[config.mk]
export PLATFORM = ihp-sg13g2
export DESIGN_NAME = apb_ram_ws
export DESIGN_NICKNAME = d
export VERILOG_FILES = /design/src/rtl/apb_ram_ws.sv
export SDC_FILE = /design/constraint.sdc
export NUM_CORES = 1
export LEC_CHECK = 0
export ABC_AREA = 1
export BUFFER_PORTS_ARGS = -buffer_cell sg13g2_buf_2
export CAP_MARGIN = 10
export CORE_UTILIZATION = 60
export CTS_CLUSTER_SIZE = 8
export DETAILED_ROUTE_END_ITERATION = 8
export GPL_TIMING_DRIVEN = 1
export PLACE_DENSITY = 0.81
export SLEW_MARGIN = 20
export SYNTH_ARGS = -nofsm -noshare
export SYNTH_HDL_FRONTEND = slang
export SYNTH_SLANG_ARGS = --single-unit
[constraint.sdc]
create_clock -name PCLK -period 2.1 [get_ports PCLK]
set_clock_uncertainty 0.2 [all_clocks]
set_input_delay 0 -clock PCLK [delete_from_list [all_inputs] [get_ports PCLK]]
set_output_delay 0 -clock PCLK [all_outputs]
set_load 0.01 [all_outputs]
[src/rtl/apb_ram_ws.sv]
// APB slave RAM with byte strobes, programmable wait states and an out-of-range error.
// Storage is split into one 8-bit lane per byte strobe; the lanes are not reset.

module apb_ram_ws_lane #(
  parameter int DEPTH = 16,
  parameter int IDX_W = 4
) (
  input  logic             gclk,
  input  logic             we,
  input  logic [IDX_W-1:0] waddr,
  input  logic [7:0]       wdata,
  input  logic [IDX_W-1:0] raddr,
  output logic [7:0]       rdata
);
  logic [7:0] mem [DEPTH];

  always_ff @(posedge gclk)
    if (we) mem[waddr] <= wdata;

  assign rdata = mem[raddr];
endmodule

module apb_ram_ws #(
  parameter int DATA_W      = 8,
  parameter int ADDR_W      = 5,
  parameter int DEPTH       = 16,
  parameter int WAIT_STATES = 0
) (
  input  logic                PCLK,
  input  logic                PRESETn,
  input  logic                PSEL,
  input  logic [ADDR_W-1:0]   PADDR,
  input  logic                PENABLE,
  input  logic                PWRITE,
  input  logic [DATA_W-1:0]   PWDATA,
  input  logic [DATA_W/8-1:0] PSTRB,
  output logic [DATA_W-1:0]   PRDATA,
  output logic                PREADY,
  output logic                PSLVERR
);
  localparam int NUM_LANES = DATA_W / 8;
  localparam int IDX_W     = (DEPTH > 1) ? $clog2(DEPTH) : 1;

  if (DATA_W % 8 != 0 || DATA_W < 8) begin : g_bad_data_w
    $error("apb_ram_ws: DATA_W must be a non-zero multiple of 8");
  end
  if (DEPTH < 1 || DEPTH > (2 ** ADDR_W)) begin : g_bad_depth
    $error("apb_ram_ws: DEPTH must be in 1..2^ADDR_W");
  end
  if (WAIT_STATES < 0 || WAIT_STATES > 15) begin : g_bad_ws
    $error("apb_ram_ws: WAIT_STATES must be in 0..15");
  end

  typedef enum logic [1:0] {IDLE, WAIT, DONE} state_t;

  state_t                        state;
  logic [3:0]                    cnt;
  logic [IDX_W-1:0]              addr_q;
  logic                          wr_q, rng_q;
  logic                          in_range, we;
  logic [IDX_W-1:0]              idx;
  logic [NUM_LANES-1:0][7:0]     rd_lanes;
  logic [NUM_LANES-1:0][7:0]     wd_lanes;
  logic [NUM_LANES-1:0]          we_lane;

  assign in_range = 32'(PADDR) < 32'(DEPTH);
  assign idx      = PADDR[IDX_W-1:0];
  assign wd_lanes = PWDATA;
  // Commit only while the master still holds the access phase; an abort or reset drops it.
  assign we       = (state == DONE) && PSEL && PENABLE && wr_q && rng_q;
  assign we_lane  = {NUM_LANES{we}} & PSTRB;

  for (genvar i = 0; i < NUM_LANES; i++) begin : g_lane
    apb_ram_ws_lane #(.DEPTH(DEPTH), .IDX_W(IDX_W)) u_lane (
      .gclk  (PCLK),
      .we    (we_lane[i]),
      .waddr (addr_q),
      .wdata (wd_lanes[i]),
      .raddr (idx),
      .rdata (rd_lanes[i])
    );
  end

  always_ff @(posedge PCLK or negedge PRESETn) begin
    if (!PRESETn) begin
      state   <= IDLE;
      cnt     <= '0;
      addr_q  <= '0;
      wr_q    <= 1'b0;
      rng_q   <= 1'b0;
      PRDATA  <= '0;
      PREADY  <= 1'b0;
      PSLVERR <= 1'b0;
    end else begin
      case (state)
        IDLE: begin
          PREADY  <= 1'b0;
          PSLVERR <= 1'b0;
          if (PSEL && !PENABLE) begin
            PRDATA <= in_range ? DATA_W'(rd_lanes) : '0;
            addr_q <= idx;
            wr_q   <= PWRITE;
            rng_q  <= in_range;
            cnt    <= 4'(WAIT_STATES);
            if (WAIT_STATES > 0) state <= WAIT;
            else begin
              state   <= DONE;
              PREADY  <= 1'b1;
              PSLVERR <= !in_range;
            end
          end
        end
        WAIT: begin
          if (!PSEL) begin
            state <= IDLE;
            cnt   <= '0;
          end else if (PENABLE) begin
            if (cnt <= 4'd1) begin
              cnt     <= '0;
              state   <= DONE;
              PREADY  <= 1'b1;
              PSLVERR <= !rng_q;
            end else cnt <= cnt - 4'd1;
          end
        end
        DONE: begin
          state   <= IDLE;
          PREADY  <= 1'b0;
          PSLVERR <= 1'b0;
        end
        default: state <= IDLE;
      endcase
    end
  end
endmodule

* Yosys cells after proc, flatten, opt, wreduce, memory -nomap -nowiden *
Memory sizes are Yosys's and may differ from the RTL's.
Cells that the tools add are included.

word-level totals
  register bits after elaboration = 22
  memory bits (writable) = 128
  output and inout bits = 10
  word-level logic and storage cells = 59
  memories kept = 1

cells by class
  $add $sub $neg = 1
  $lt $le $gt $ge = 2
  eq/ne operators = 8
  mux-type cells = 23
  bitwise logic cells = 1
  reduce and logical (&&, ||, !) cells = 15

memories
  name                  depth  bits a word  read ports  clocked after Yosys merged registers in  wr ports  line  source
  g_lane[0].u_lane.mem  16     8            1           0                                        1         15    logic [7:0] mem [DEPTH];

operator list
  kind                                                                              count
  4-bit 2-to-1 mux                                                                  4
  1-bit 2-to-1 mux                                                                  10
  2-bit 2-to-1 mux                                                                  4
  8-bit 2-to-1 mux                                                                  1
  2-bit inequality test, second input constant                                      4
  4-bit case mux with 2 select lines                                                1
  3-bit inequality test, second input constant                                      2
  1-bit case mux with 3 select lines                                                2
  3-bit AND reduction                                                               2
  1-bit logical AND                                                                 5
  5-bit < comparator, second input constant                                         1
  4-bit by 1-bit less-or-equal comparator with 1-bit output, second input constant  1
  2-bit case mux with 2 select lines                                                1
  4-bit AND reduction                                                               1
  4-bit by 1-bit subtractor with 4-bit output, second input constant                1
  1-bit logical NOT                                                                 3
  3-bit nonzero test                                                                1
  2-bit by 1-bit equality test with 1-bit output, second input constant             1
  2-bit equality test, second input constant                                        1
  2-bit logical NOT                                                                 1
  2-bit AND reduction                                                               1
  2-bit nonzero test                                                                1
  1-bit bitwise AND                                                                 1

* Depth between registers and ports, before layout *
Gate-level depths: netlist of run 1.

  depth in word-level cells = 8
  mapped depth = 11

* Cells and area by module *
A second synthesis of run 1 with hierarchy kept.

second synthesis, totals
  cells, all modules = 858
  area total of the unflattened synthesis = 13,136.3 µm²

modules (own cells, without submodules)
  module           times used  cells each  area an instance (µm²)
  apb_ram_ws_lane  1           778         11,779.1
  apb_ram_ws       1           80          1,357.2

* Worst setup path before layout of run 1 *
No wires, ideal clock.

  kind = register to register
  from = reg wr_q
  to = mem g_lane[0].u_lane.mem[0][0]
  setup time = 0.128 ns
  data arrival time = 0.856 ns
  required time = 1.772 ns
  path slack = 0.916 ns
  stages on the path, launching flop included = 8
  clock period less this slack = 1.184 ns
  cell sequence = dfrbpq_1 > nand4_1 > nor2_2 > nand2b_2 > nor2_2 > nand2_2 > buf_8 > o21ai_1

between the ends
  cells in the longest elaborated chain, start to end = 5

RTL lines
  item                                    line  source
  start: declaration                      59    logic wr_q, rng_q;
  start signal: assignment                89    wr_q <= 1'b0;
  start signal: assignment                102   wr_q <= PWRITE;
  1-bit logical AND (2 in series)         70    assign we = (state == DONE) && PSEL && PENABLE && wr_q && rng_q;
  1-bit bitwise AND                       71    assign we_lane = {NUM_LANES{we}} & PSTRB;
  1-bit 2-to-1 mux                        18    if (we) mem[waddr] <= wdata;
  1-bit 2-to-1 mux (not written as such)  18
  end: declaration                        15

Every way passes these cells.

* Worst setup path in the final report of run 1 *
  from = reg wr_q
  to = mem g_lane[0].u_lane.mem[5][7]

The elaborated chain is that of the path after synthesis.

==> results of run 1 <==
## cell usage in the layout, fill, tap and decap left out, types with 2 or more instances in the layout
master	synthesis	layout
a21oi_1	13	13
and2_1	2	2
buf_1	17	89
buf_16	0	16
buf_2	17	28
buf_8	16	33
dfrbpq_1	145	145
dlygate4sd3_1	0	24
inv_1	29	44
inv_2	2	2
nand2_1	283	283
nand2_2	33	33
nand2b_1	33	33
nand3_1	69	69
nand3b_1	3	3
nor2_1	15	15
nor2_2	7	7
nor2b_1	9	9
nor2b_2	2	2
o21ai_1	129	129
tiehi	1	128
## cell type report
class	instances	area, µm²
multi-input cells	602	5030
clock buffers	49	1500
clock inverters	15	81.6
flip-flops and latches	145	7100
tie cells	128	929
repair buffers	141	1290
inverters	31	172
fillers	893	4920
## worst paths after layout
path,from,to,cells past startpoint
max reg2reg,wr_q,g_lane[0].u_lane.mem[5][7],8
max,wr_q,g_lane[0].u_lane.mem[5][7],8
min reg2reg,g_lane[0].u_lane.mem[9][4],g_lane[0].u_lane.mem[9][4],2
max in group asynchronous,PRESETn,PREADY,3
min,PADDR[1],addr_q[1],4
min in group asynchronous,PRESETn,wr_q,3
## per-layer routing
metal   up-vias  global-route usage  wire [µm]
Metal1     3208                   -          -
Metal4        0             0.00379       1480
Metal5        -                   0          0
Metal3      182               0.160      11000
Metal2     2819               0.280      13400
## kinds of logic (layout without fill, tap and decap cells)
kind of cell | Yosys count | in the layout | share of synthesized area
buffers and inverters | 82 | 236 | 0.0648
AO/OA/AOI/OAI | 143 | 143 | 0.100
other | 1 | 128 | 0.000559
flip-flops | 145 | 145 | 0.547
AND/OR/NAND/NOR | 458 | 458 | 0.286
multiplexers | 1 | 1 | 0.00140
## registers in the layout, summed over array words and instances (netlist names)
| name | flops |
|---|---|
| wr_q | 1 |
| rng_q | 1 |
| PSLVERR | 1 |
| PREADY | 1 |
| PRDATA | 8 |
| g_lane.u_lane.mem | 128 |
| state | 1 |
| addr_q | 4 |
## critical path, stage by stage (launching register included)
cell	delay, ns
dfrbpq_1	0.18
nand4_1	0.14
nor2_2	0.12
nand2_2	0.09
nor2_2	0.15
nand2_2	0.09
buf_1	0.15
o21ai_1	0.11
dlygate4sd3_1	0.38
## power by group through the flow
stage / Clock, mW / Sequential (mW) / Combinational (mW)
floorplan: 0 / 3.90 / 0.205
global placement: 0 / 3.90 / 0.312
detailed placement: 0 / 3.90 / 0.315
CTS: 3.28 / 3.87 / 0.347
global route: 3.42 / 3.87 / 0.396
finish: 3.28 / 3.87 / 0.355
## through the flow
stage	cells	setup WS [ns]	cell area (µm²)	total power, mW	util
finish	1111	0.377	16100	7.51	0.766
global route	1111	0.275	16100	7.69	0.766
CTS	1111	0.414	16100	7.50	0.766
detailed placement	1023	0.562	14100	4.22	0.672
global placement	1023	0.625	14100	4.21	0.672
floorplan	957	0.916	13900	4.10	-
## cells in the mapped netlist
cell type  instances  area share
a21oi_1           13      0.0091
tiehi              1     0.00056
mux2_1             1      0.0014
buf_8             16       0.029
nand3b_1           3      0.0029
nor2_1            15      0.0084
o21ai_1          129       0.090
nor2_2             7      0.0059
nand2b_2           1      0.0011
buf_2             17       0.012
buf_4              1      0.0011
nand2_2           33       0.028
nor2b_1            9      0.0063
nor2b_2            2      0.0020
buf_1             17      0.0095
nand3_1           69       0.048
nand2b_1          33       0.023
inv_2              2      0.0011
inv_1             29       0.012
nand2_1          283        0.16
dfrbpq_1         145        0.55
a21o_1             1     0.00098
nand4_1            1     0.00084
and2_1             2      0.0014
## timing repair
item | CTS | global route
resized for setup | 0 | 0
hold buffers | 24 | 0
hold endpoints to repair | 155 | 0
endpoints found under the setup margin | 0 | 0
==> impl_metrics.json, run 1 <==
{
  "gp_congestion": 0.466,
  "switchingPower_mw": 1.26,
  "p_sw_frac": 0.168,
  "antenna_found_initial": 0,
  "cts_setup_buffers": 0,
  "worst_setup_path_end_kind": "flip-flop",
  "start_kind": "flip-flop",
  "port_buffers": 28,
  "seqPwrFrac": 0.516,
  "p_leak_nw": 414,
  "grt_overflow_total": 0,
  "grt_pass1_wl_um": 40800,
  "initial_core_util": 0.617,
  "intPower_mw": 6.25,
  "cts.path.max_buffers": 3,
  "hold_violations": 0,
  "cp.arrival_ns": 1.78,
  "cts_root_buf": "buf_8",
  "tightest_slew_ns": 0.268,
  "synth_cells": 830,
  "post-dp-hpwl_um": 18500,
  "nWellTaps": 0,
  "required_ns": 2.16,
  "drive_gt1_frac": 0.110,
  "avgRoutedWirePerCell_um": 23.3,
  "min_period_ns": 1.72,
  "synth-seq-cells": 145,
  "core_um2": 21000,
  "yosysUniqueCellTypes": 24,
  "die_x_um": 182,
  "synth_area_um2": 13000,
  "nNetsFinal": 1117,
  "die_h_um": 182,
  "setup_viol_count_final": 0,
  "htreeDepth": 5,
  "peakVddDrop_mv": 13.1,
  "worst_slew_margin_rel": 0.893,
  "clkTransAtPathRegs_ns": 0.03,
  "ff2ff_setup_slack_ns": 0.38,
  "rsz0062_at_grt": "no",
  "syn2layout_area_growth_pct": 24.1,
  "yosysWarnings": 1,
  "cts_tree": "built",
  "syn_area_per_cell_um2": 15.6,
  "grt_pass1_vias": 6215,
  "finalHoldWorstSlack_ns": 0.0138,
  "grt_start_max_net_pins": 17,
  "min-delay-path-class": "in -> reg",
  "vias": 6209,
  "via_per_inst": 5.59,
  "cts_made_buffers": 49,
  "totalWireLength_um": 25900,
  "drtAntennaViolNets": 0,
  "cp_max_fo": 8,
  "clock_latency_ns": 0.37,
  "outcome": "complete, but fails checks",
  "period_share": 0.820,
  "rows": 38,
  "drcViolationCount": 0,
  "setup_tns_ns": 0,
  "clock-sinks": 145,
  "seq_area_frac_synth": 0.547,
  "diodes": 0,
  "crit_type": "reg -> reg",
  "power_per_cell_area_nw_per_um2": 466,
  "slew_viol_final": 0,
  "violations": "max-fanout violations",
  "drv_cap": 0,
  "first_pass_iters": 5,
  "pin_count": 29,
  "drt-initial-drc-count": 439,
  "power_frac_comb": 0.047,
  "p_clk_frac": 0.437,
  "fmax_ghz": 0.580,
  "drv_fanout": 1,
  "grtUsageTotal": 0.107,
  "die-area_um2": 33200
}
(Power assumes the default switching activity.)
==> run 2, diff against run 1 <==
--- a/config.mk
+++ b/config.mk
@@ -8,11 +8,11 @@
 export ABC_AREA = 1
 export BUFFER_PORTS_ARGS = -buffer_cell sg13g2_buf_2
 export CAP_MARGIN = 10
-export CORE_UTILIZATION = 60
+export CORE_UTILIZATION = 55
 export CTS_CLUSTER_SIZE = 8
 export DETAILED_ROUTE_END_ITERATION = 8
 export GPL_TIMING_DRIVEN = 1
-export PLACE_DENSITY = 0.81
+export PLACE_DENSITY = 0.78
 export SLEW_MARGIN = 20
 export SYNTH_ARGS = -nofsm -noshare
 export SYNTH_HDL_FRONTEND = slang
==> constraint.sdc (replaced) <==
create_clock -name PCLK -period 1.5 [get_ports PCLK]
set_clock_uncertainty 0.2 [all_clocks]
set_input_delay 0 -clock PCLK [delete_from_list [all_inputs] [get_ports PCLK]]
set_output_delay 0 -clock PCLK [all_outputs]
set_load 0.01 [all_outputs]
==> run 2 against run 1 <==
The run still ends with max-fanout violations unresolved. Maximum frequency up 22%. Power grew 40%. Register-to-register slack got worse by 0.29 ns. Wire length up 0.64%. Worst hold slack better by 0.017 ns. Setup slack worse by 0.29 ns. Global-route usage down 0.73 points. Cell count up 2.4%. First-iteration DRC count down 30%.
==> impl_metrics.json, run 2 (synthesized netlist as in run 1, its figures left out) <==
{
  "cp_max_fo": 8,
  "setup_tns_ns": 0,
  "cts_root_buf": "buf_8",
  "crit_type": "reg -> reg",
  "port_buffers": 28,
  "cts_made_buffers": 49,
  "required_ns": 1.56,
  "clock_latency_ns": 0.38,
  "grt_pass1_wl_um": 41100,
  "regMostFlops": "g_lane.u_lane.mem",
  "final_cells": 1138,
  "outcome": "complete, but fails checks",
  "peakVddDrop_mv": 17.7,
  "worst_setup_path_end_kind": "flip-flop",
  "grtUsageTotal": 0.100,
  "cp.arrival_ns": 1.47,
  "htreeDepth": 5,
  "antenna_found_initial": 0,
  "totalWireLength_um": 26100,
  "rsz0062_at_grt": "yes",
  "critPathSlowestCell": "dlygate4sd3_1",
  "largest_reg_flops": 128,
  "grt_pass1_vias": 6327,
  "drtAntennaViolNets": 0,
  "power_per_cell_area_nw_per_um2": 639,
  "nWellTaps": 0,
  "via_per_inst": 5.42,
  "clkTransAtPathRegs_ns": 0.03,
  "violations": "max-fanout violations",
  "fmax_ghz": 0.706,
  "die-area_um2": 35600,
  "critPathMaxStageDelay_ns": 0.38,
  "die_x_um": 189,
  "first_pass_iters": 5,
  "core_um2": 23200,
  "p_leak_nw": 519,
  "vias": 6173,
  "finalHoldWorstSlack_ns": 0.0307,
  "gp_congestion": 0.482,
  "pin_count": 29,
  "diodes": 0,
  "tightest_slew_ns": 0.294,
  "nNetsFinal": 1144,
  "drive_gt1_frac": 0.131,
  "wl_metal2_um": 13600,
  "finish.utilization": 0.713,
  "syn2layout_area_growth_pct": 27.1,
  "drt-initial-drc-count": 309,
  "clock-sinks": 145,
  "avgRoutedWirePerCell_um": 22.9,
  "worst_slew_margin_rel": 0.883,
  "start_kind": "flip-flop",
  "initial_core_util": 0.561,
  "top_regs": "g_lane.u_lane.mem: 128 flops, PRDATA: 8 flops, addr_q: 4 flops",
  "cp_top_family": "buffers and inverters",
  "slew_viol_final": 0,
  "grt_start_max_net_pins": 17,
  "hold_violations": 0,
  "cts_tree": "built",
  "min-delay-path-class": "in -> reg",
  "cts.path.max_buffers": 3,
  "drcViolationCount": 0,
  "drv_fanout": 1,
  "setup_viol_count_final": 0,
  "cp_cell_sequence": "nor2_1 -> and2_1 -> buf_1 -> nor2_1 -> a21oi_1 -> dlygate4sd3_1",
  "post-dp-hpwl_um": 18900,
  "cpMostUsedCell": "nor2_1",
  "drv_cap": 0,
  "final_common_cell": "nand2_1",
  "final_cell_mix": "nand2_1, dfrbpq_1, o21ai_1, tiehi, buf_1",
  "wl_metal4_um": 945,
  "die_h_um": 189,
  "routed-wl-metal3_um": 11500,
  "grt_overflow_total": 0,
  "placed_cells": 1028,
  "period_share": 0.944,
  "crit_buf_inv": 2,
  "min_period_ns": 1.42,
  "rows": 40
}
[run 2: cell count changes in the layout (fill, tap and decap cells not counted)]
cell,delta
dlygate4sd3_1,+3
buf_2,+15
buf_4,+6
buf_8,+6
buf_1,-3
[run 2: per-stage QoR]
step / area, µm² / power, mW / setup WS (ns)
after floorplan: 13900 / 5.74 / 0.316
after global placement: 14300 / 5.91 / 0.138
after detailed placement: 14300 / 5.92 / 0.0724
after CTS: 16300 / 10.5 / 0.0487
after global routing: 16500 / 10.8 / -0.0239
final: 16500 / 10.5 / 0.0845
[run 2: cell type report]
cell class,instances,area (µm²)
clock buffer,49,1500
clock inverter,15,81.6
fill,1085,6650
inverter,31,172
multi-input combinational,602,5030
sequential,145,7100
tie,128,929
timing repair buffer,168,1680
[run 2: per-layer routing]
layer   track usage  part of all wire
Metal2        0.250              0.52
Metal3        0.158              0.44
Metal4      0.00377             0.036
Metal5            0           0.00069
[run 2: what timing repair did]
item | CTS | global route
setup buffers | 0 | 19
gates resized for setup | 0 | 14
setup endpoints to repair | 0 | 63
hold buffers | 27 | 0
hold endpoints to repair | 152 | 0
[run 2: tightest hold or removal path, cell delays in order]
cell           delay, ns
dlygate4sd3_1       0.36
buf_2               0.07
inv_1               0.05
o21ai_1             0.07
[run 2: power by group]
part | internal, mW | switching (mW)
Combinational | 0.208 | 0.317
Clock | 3.19 | 1.41
Sequential | 5.38 | 0.0426
Total | 8.78 | 1.77
[run 2: path summary, 6_finish.rpt]
check	start	to	slack [ns]	depth (start not counted)
worst min-delay path	PWDATA[0]	g_lane[0].u_lane.mem[3][0]	0.03	4
worst max-delay path	state[1]	addr_q[1]	0.08	6
min in group asynchronous	PRESETn	PRDATA[5]	0.21	3
worst min register to register	g_lane[0].u_lane.mem[5][6]	g_lane[0].u_lane.mem[5][6]	0.09	2
max in group asynchronous	PRESETn	PRDATA[2]	0.73	3
worst max register to register	state[1]	addr_q[1]	0.08	6
==> run 3, diff against run 2 <==
--- a/config.mk
+++ b/config.mk
@@ -16,4 +16,5 @@
 export SLEW_MARGIN = 20
 export SYNTH_ARGS = -nofsm -noshare
 export SYNTH_HDL_FRONTEND = slang
+export SYNTH_HIERARCHICAL = 1
 export SYNTH_SLANG_ARGS = --single-unit
==> run 3 against run 2 <==
Critical path depth increased by 3. Synthesized area grew 1.2%. Cell count rose by 1.5%. Largest cell class unchanged. Power down 0.29%. Register-to-register slack got worse by 0.02 ns. Wire length up 3.4%. The flow still finishes with violations (max-fanout violations). Combinational power rose by 2%. Clock power barely moved. Critical path type unchanged. Non-clock buffer count is 8 lower. Die area increased by 0.96%.
==> impl_metrics.json, run 3 <==
{
  "cp_cell_sequence": "nand2_1 -> nor3_2 -> buf_2 -> inv_4 -> nor3_2 -> buf_2 -> nand2_2 -> buf_2 -> o21ai_1",
  "grt_pass1_vias": 6425,
  "initial_core_util": 0.564,
  "vias": 6469,
  "synth_top_area_frac": 0.541,
  "critPathSlowestCell": "dfrbpq_1",
  "pin_count": 29,
  "clock_latency_ns": 0.37,
  "grt_overflow_total": 0,
  "nNetsFinal": 1161,
  "drv_fanout": 1,
  "core_um2": 23300,
  "min_period_ns": 1.44,
  "synth_top_area_cell": "dfrbpq_1",
  "reg2reg_from": "rng_q",
  "synth-seq-cells": 145,
  "synth_area_um2": 13100,
  "avgRoutedWirePerCell_um": 23.3,
  "top_regs": "g_lane.u_lane/mem: 128 flops, PRDATA: 8 flops, addr_q: 4 flops",
  "final_common_cell": "nand2_1",
  "drt-initial-drc-count": 379,
  "wl_metal4_um": 986,
  "yosysWarnings": 4,
  "fin_ws_ns": 0.0642,
  "p_leak_nw": 532,
  "final_cell_mix": "nand2_1, dfrbpq_1, tiehi, o21ai_1, nand3_1",
  "start_kind": "flip-flop",
  "syn2layout_area_growth_pct": 27.0,
  "grt_start_max_net_pins": 17,
  "totalWireLength_um": 26900,
  "post-dp-hpwl_um": 18700,
  "hold_violations": 0,
  "required_ns": 1.53,
  "grt_pass1_wl_um": 42500,
  "rows": 40,
  "grtUsageTotal": 0.103,
  "netlist_top_cells_count": "nand2_1, dfrbpq_1, o21ai_1",
  "fill_cells": 1037,
  "cts.path.max_buffers": 3,
  "critPathLaunch": "rng_q",
  "largest_reg_flops": 128,
  "drv_cap": 0,
  "reg2reg_depth": 9,
  "finish.utilization": 0.716,
  "tightest_slew_ns": 0.281,
  "nWellTaps": 0,
  "clkTransAtPathRegs_ns": 0.03,
  "diodes": 0,
  "top_layer": "Metal5",
  "setup_viol_count_final": 0,
  "port_buffers": 28,
  "fmax_ghz": 0.696,
  "violations": "max-fanout violations",
  "r2r_end": "g_lane[0].u_lane/mem[2][2]",
  "synth_cells": 858,
  "period_share": 0.957,
  "yosysUniqueCellTypes": 22,
  "place_ws_ns": -0.0722,
  "cts_made_buffers": 49,
  "cts_tree": "built",
  "critPathMaxStageDelay_ns": 0.19,
  "power_per_cell_area_nw_per_um2": 630,
  "cp.arrival_ns": 1.46,
  "wl_metal2_um": 14300,
  "worst_setup_path_end_kind": "flip-flop",
  "gp_congestion": 0.494,
  "clock-sinks": 145,
  "cpMostUsedCell": "buf_2",
  "syn_area_per_cell_um2": 15.3,
  "worst_slew_margin_rel": 0.888,
  "synth_ff_type": "dfrbpq_1",
  "die_h_um": 190,
  "routed-wl-metal3_um": 11600,
  "antenna_found_initial": 0,
  "finalHoldWorstSlack_ns": 0.0502,
  "min-delay-path-class": "in -> async",
  "peakVddDrop_mv": 13.5,
  "cp_max_fo": 8,
  "htreeDepth": 5,
  "ff2ff_setup_slack_ns": 0.06,
  "regMostFlops": "g_lane.u_lane/mem",
  "die_x_um": 190,
  "first_pass_iters": 5,
  "drive_gt1_frac": 0.143,
  "post-synth-top-count-cell": "nand2_1",
  "cts_root_buf": "buf_8",
  "crit_type": "reg -> reg",
  "drtAntennaViolNets": 0,
  "slew_viol_final": 0,
  "synth_top_cells_by_area": "dfrbpq_1, nand2_1, o21ai_1",
  "drcViolationCount": 0,
  "via_per_inst": 5.60,
  "die-area_um2": 35900,
  "outcome": "complete, but fails checks",
  "seq_area_frac_synth": 0.541,
  "total_power_mw": 10.5
}
-- run 3: cell types whose count changed after synthesis, moves of 3 or more --
cell and delta:
nand2_2 -16, buf_4 +21, nor3_2 +3, a21oi_1 +24, buf_1 -6, nand2b_1 +19
o21ai_1 -17, inv_1 +24, nand3_1 +14, inv_4 +3, buf_8 -10, nand2_1 -40
nor2_1 +19
-- run 3: cell families (layout without fill, tap and decap cells) --
| kind of cell | Yosys count | in the layout | share of synthesized area |
|---|---|---|---|
| AND/OR/NAND/NOR | 451 | 451 | 0.279 |
| AO/OA/AOI/OAI | 149 | 149 | 0.103 |
| flip-flops | 145 | 145 | 0.541 |
| buffers and inverters | 112 | 282 | 0.0771 |
| other | 1 | 128 | 0.000552 |
-- run 3: metal layers --
metal / track usage / up-vias
Metal1: - / 3321
Metal4: 0.000745 / 9
Metal5: 0 / -
Metal2: 0.267 / 2958
Metal3: 0.156 / 181
-- run 3: how the worst max path moves through the flow --
stage	end	slack, ns	depth (start not counted)
6_report	g_lane[0].u_lane/mem[2][2]	0.06	9
2_1_floorplan	g_lane[0].u_lane/mem[9][0]	0.1	8
5_1_grt	g_lane[0].u_lane/mem[14][0]	-0.03	9
3_3_place_gp	g_lane[0].u_lane/mem[5][7]	-0.03	8
4_1_cts	g_lane[0].u_lane/mem[9][2]	0.005	9
3_5_place_dp	g_lane[0].u_lane/mem[5][5]	-0.07	8
-- run 3: layout make-up --
type / instances / area [µm²] / share of cell area
tie cells: 128 / 929 / 0.0557
inverters: 58 / 336 / 0.0201
clock buffers: 49 / 1500 / 0.0902
repair buffers: 160 / 1700 / 0.102
multi-input cells: 600 / 5030 / 0.301
clock inverters: 15 / 81.6 / 0.00489
flip-flops and latches: 145 / 7100 / 0.426
-- run 3: critical path, delay by kind of cell, from the launching register on --
kind | cells | cell delay (ns)
AO/OA/AOI/OAI | 1 | 0.12
buffers and inverters | 4 | 0.41
flip-flops | 1 | 0.19
AND/OR/NAND/NOR | 4 | 0.37
-- run 3: where the power goes --
group | switching, mW | total (mW) | internal [mW]
combinational | 0.333 | 0.536 | 0.203
clock | 1.40 | 4.59 | 3.19
sequential | 0.0420 | 5.38 | 5.34
total | 1.78 | 10.5 | 8.73
-- run 3: stage by stage --
stage / area [µm²] / TNS (ns) / std cells
5_1_grt: 16700 / -0.143 / 1155
3_3_place_gp: 14500 / -0.263 / 1054
2_1_floorplan: 14100 / 0 / 985
3_5_place_dp: 14500 / -1.40 / 1054
4_1_cts: 16600 / 0 / 1148
6_report: 16700 / 0 / 1155
-- run 3: repair_timing --
item                                    in CTS  in global routing
hold buffers                                28                  1
setup buffers                                2                  6
pin swaps                                    2                  4
endpoints found under the hold margin      131                  1
gates resized for setup                      2                 12
endpoints found under the setup margin     106                 87
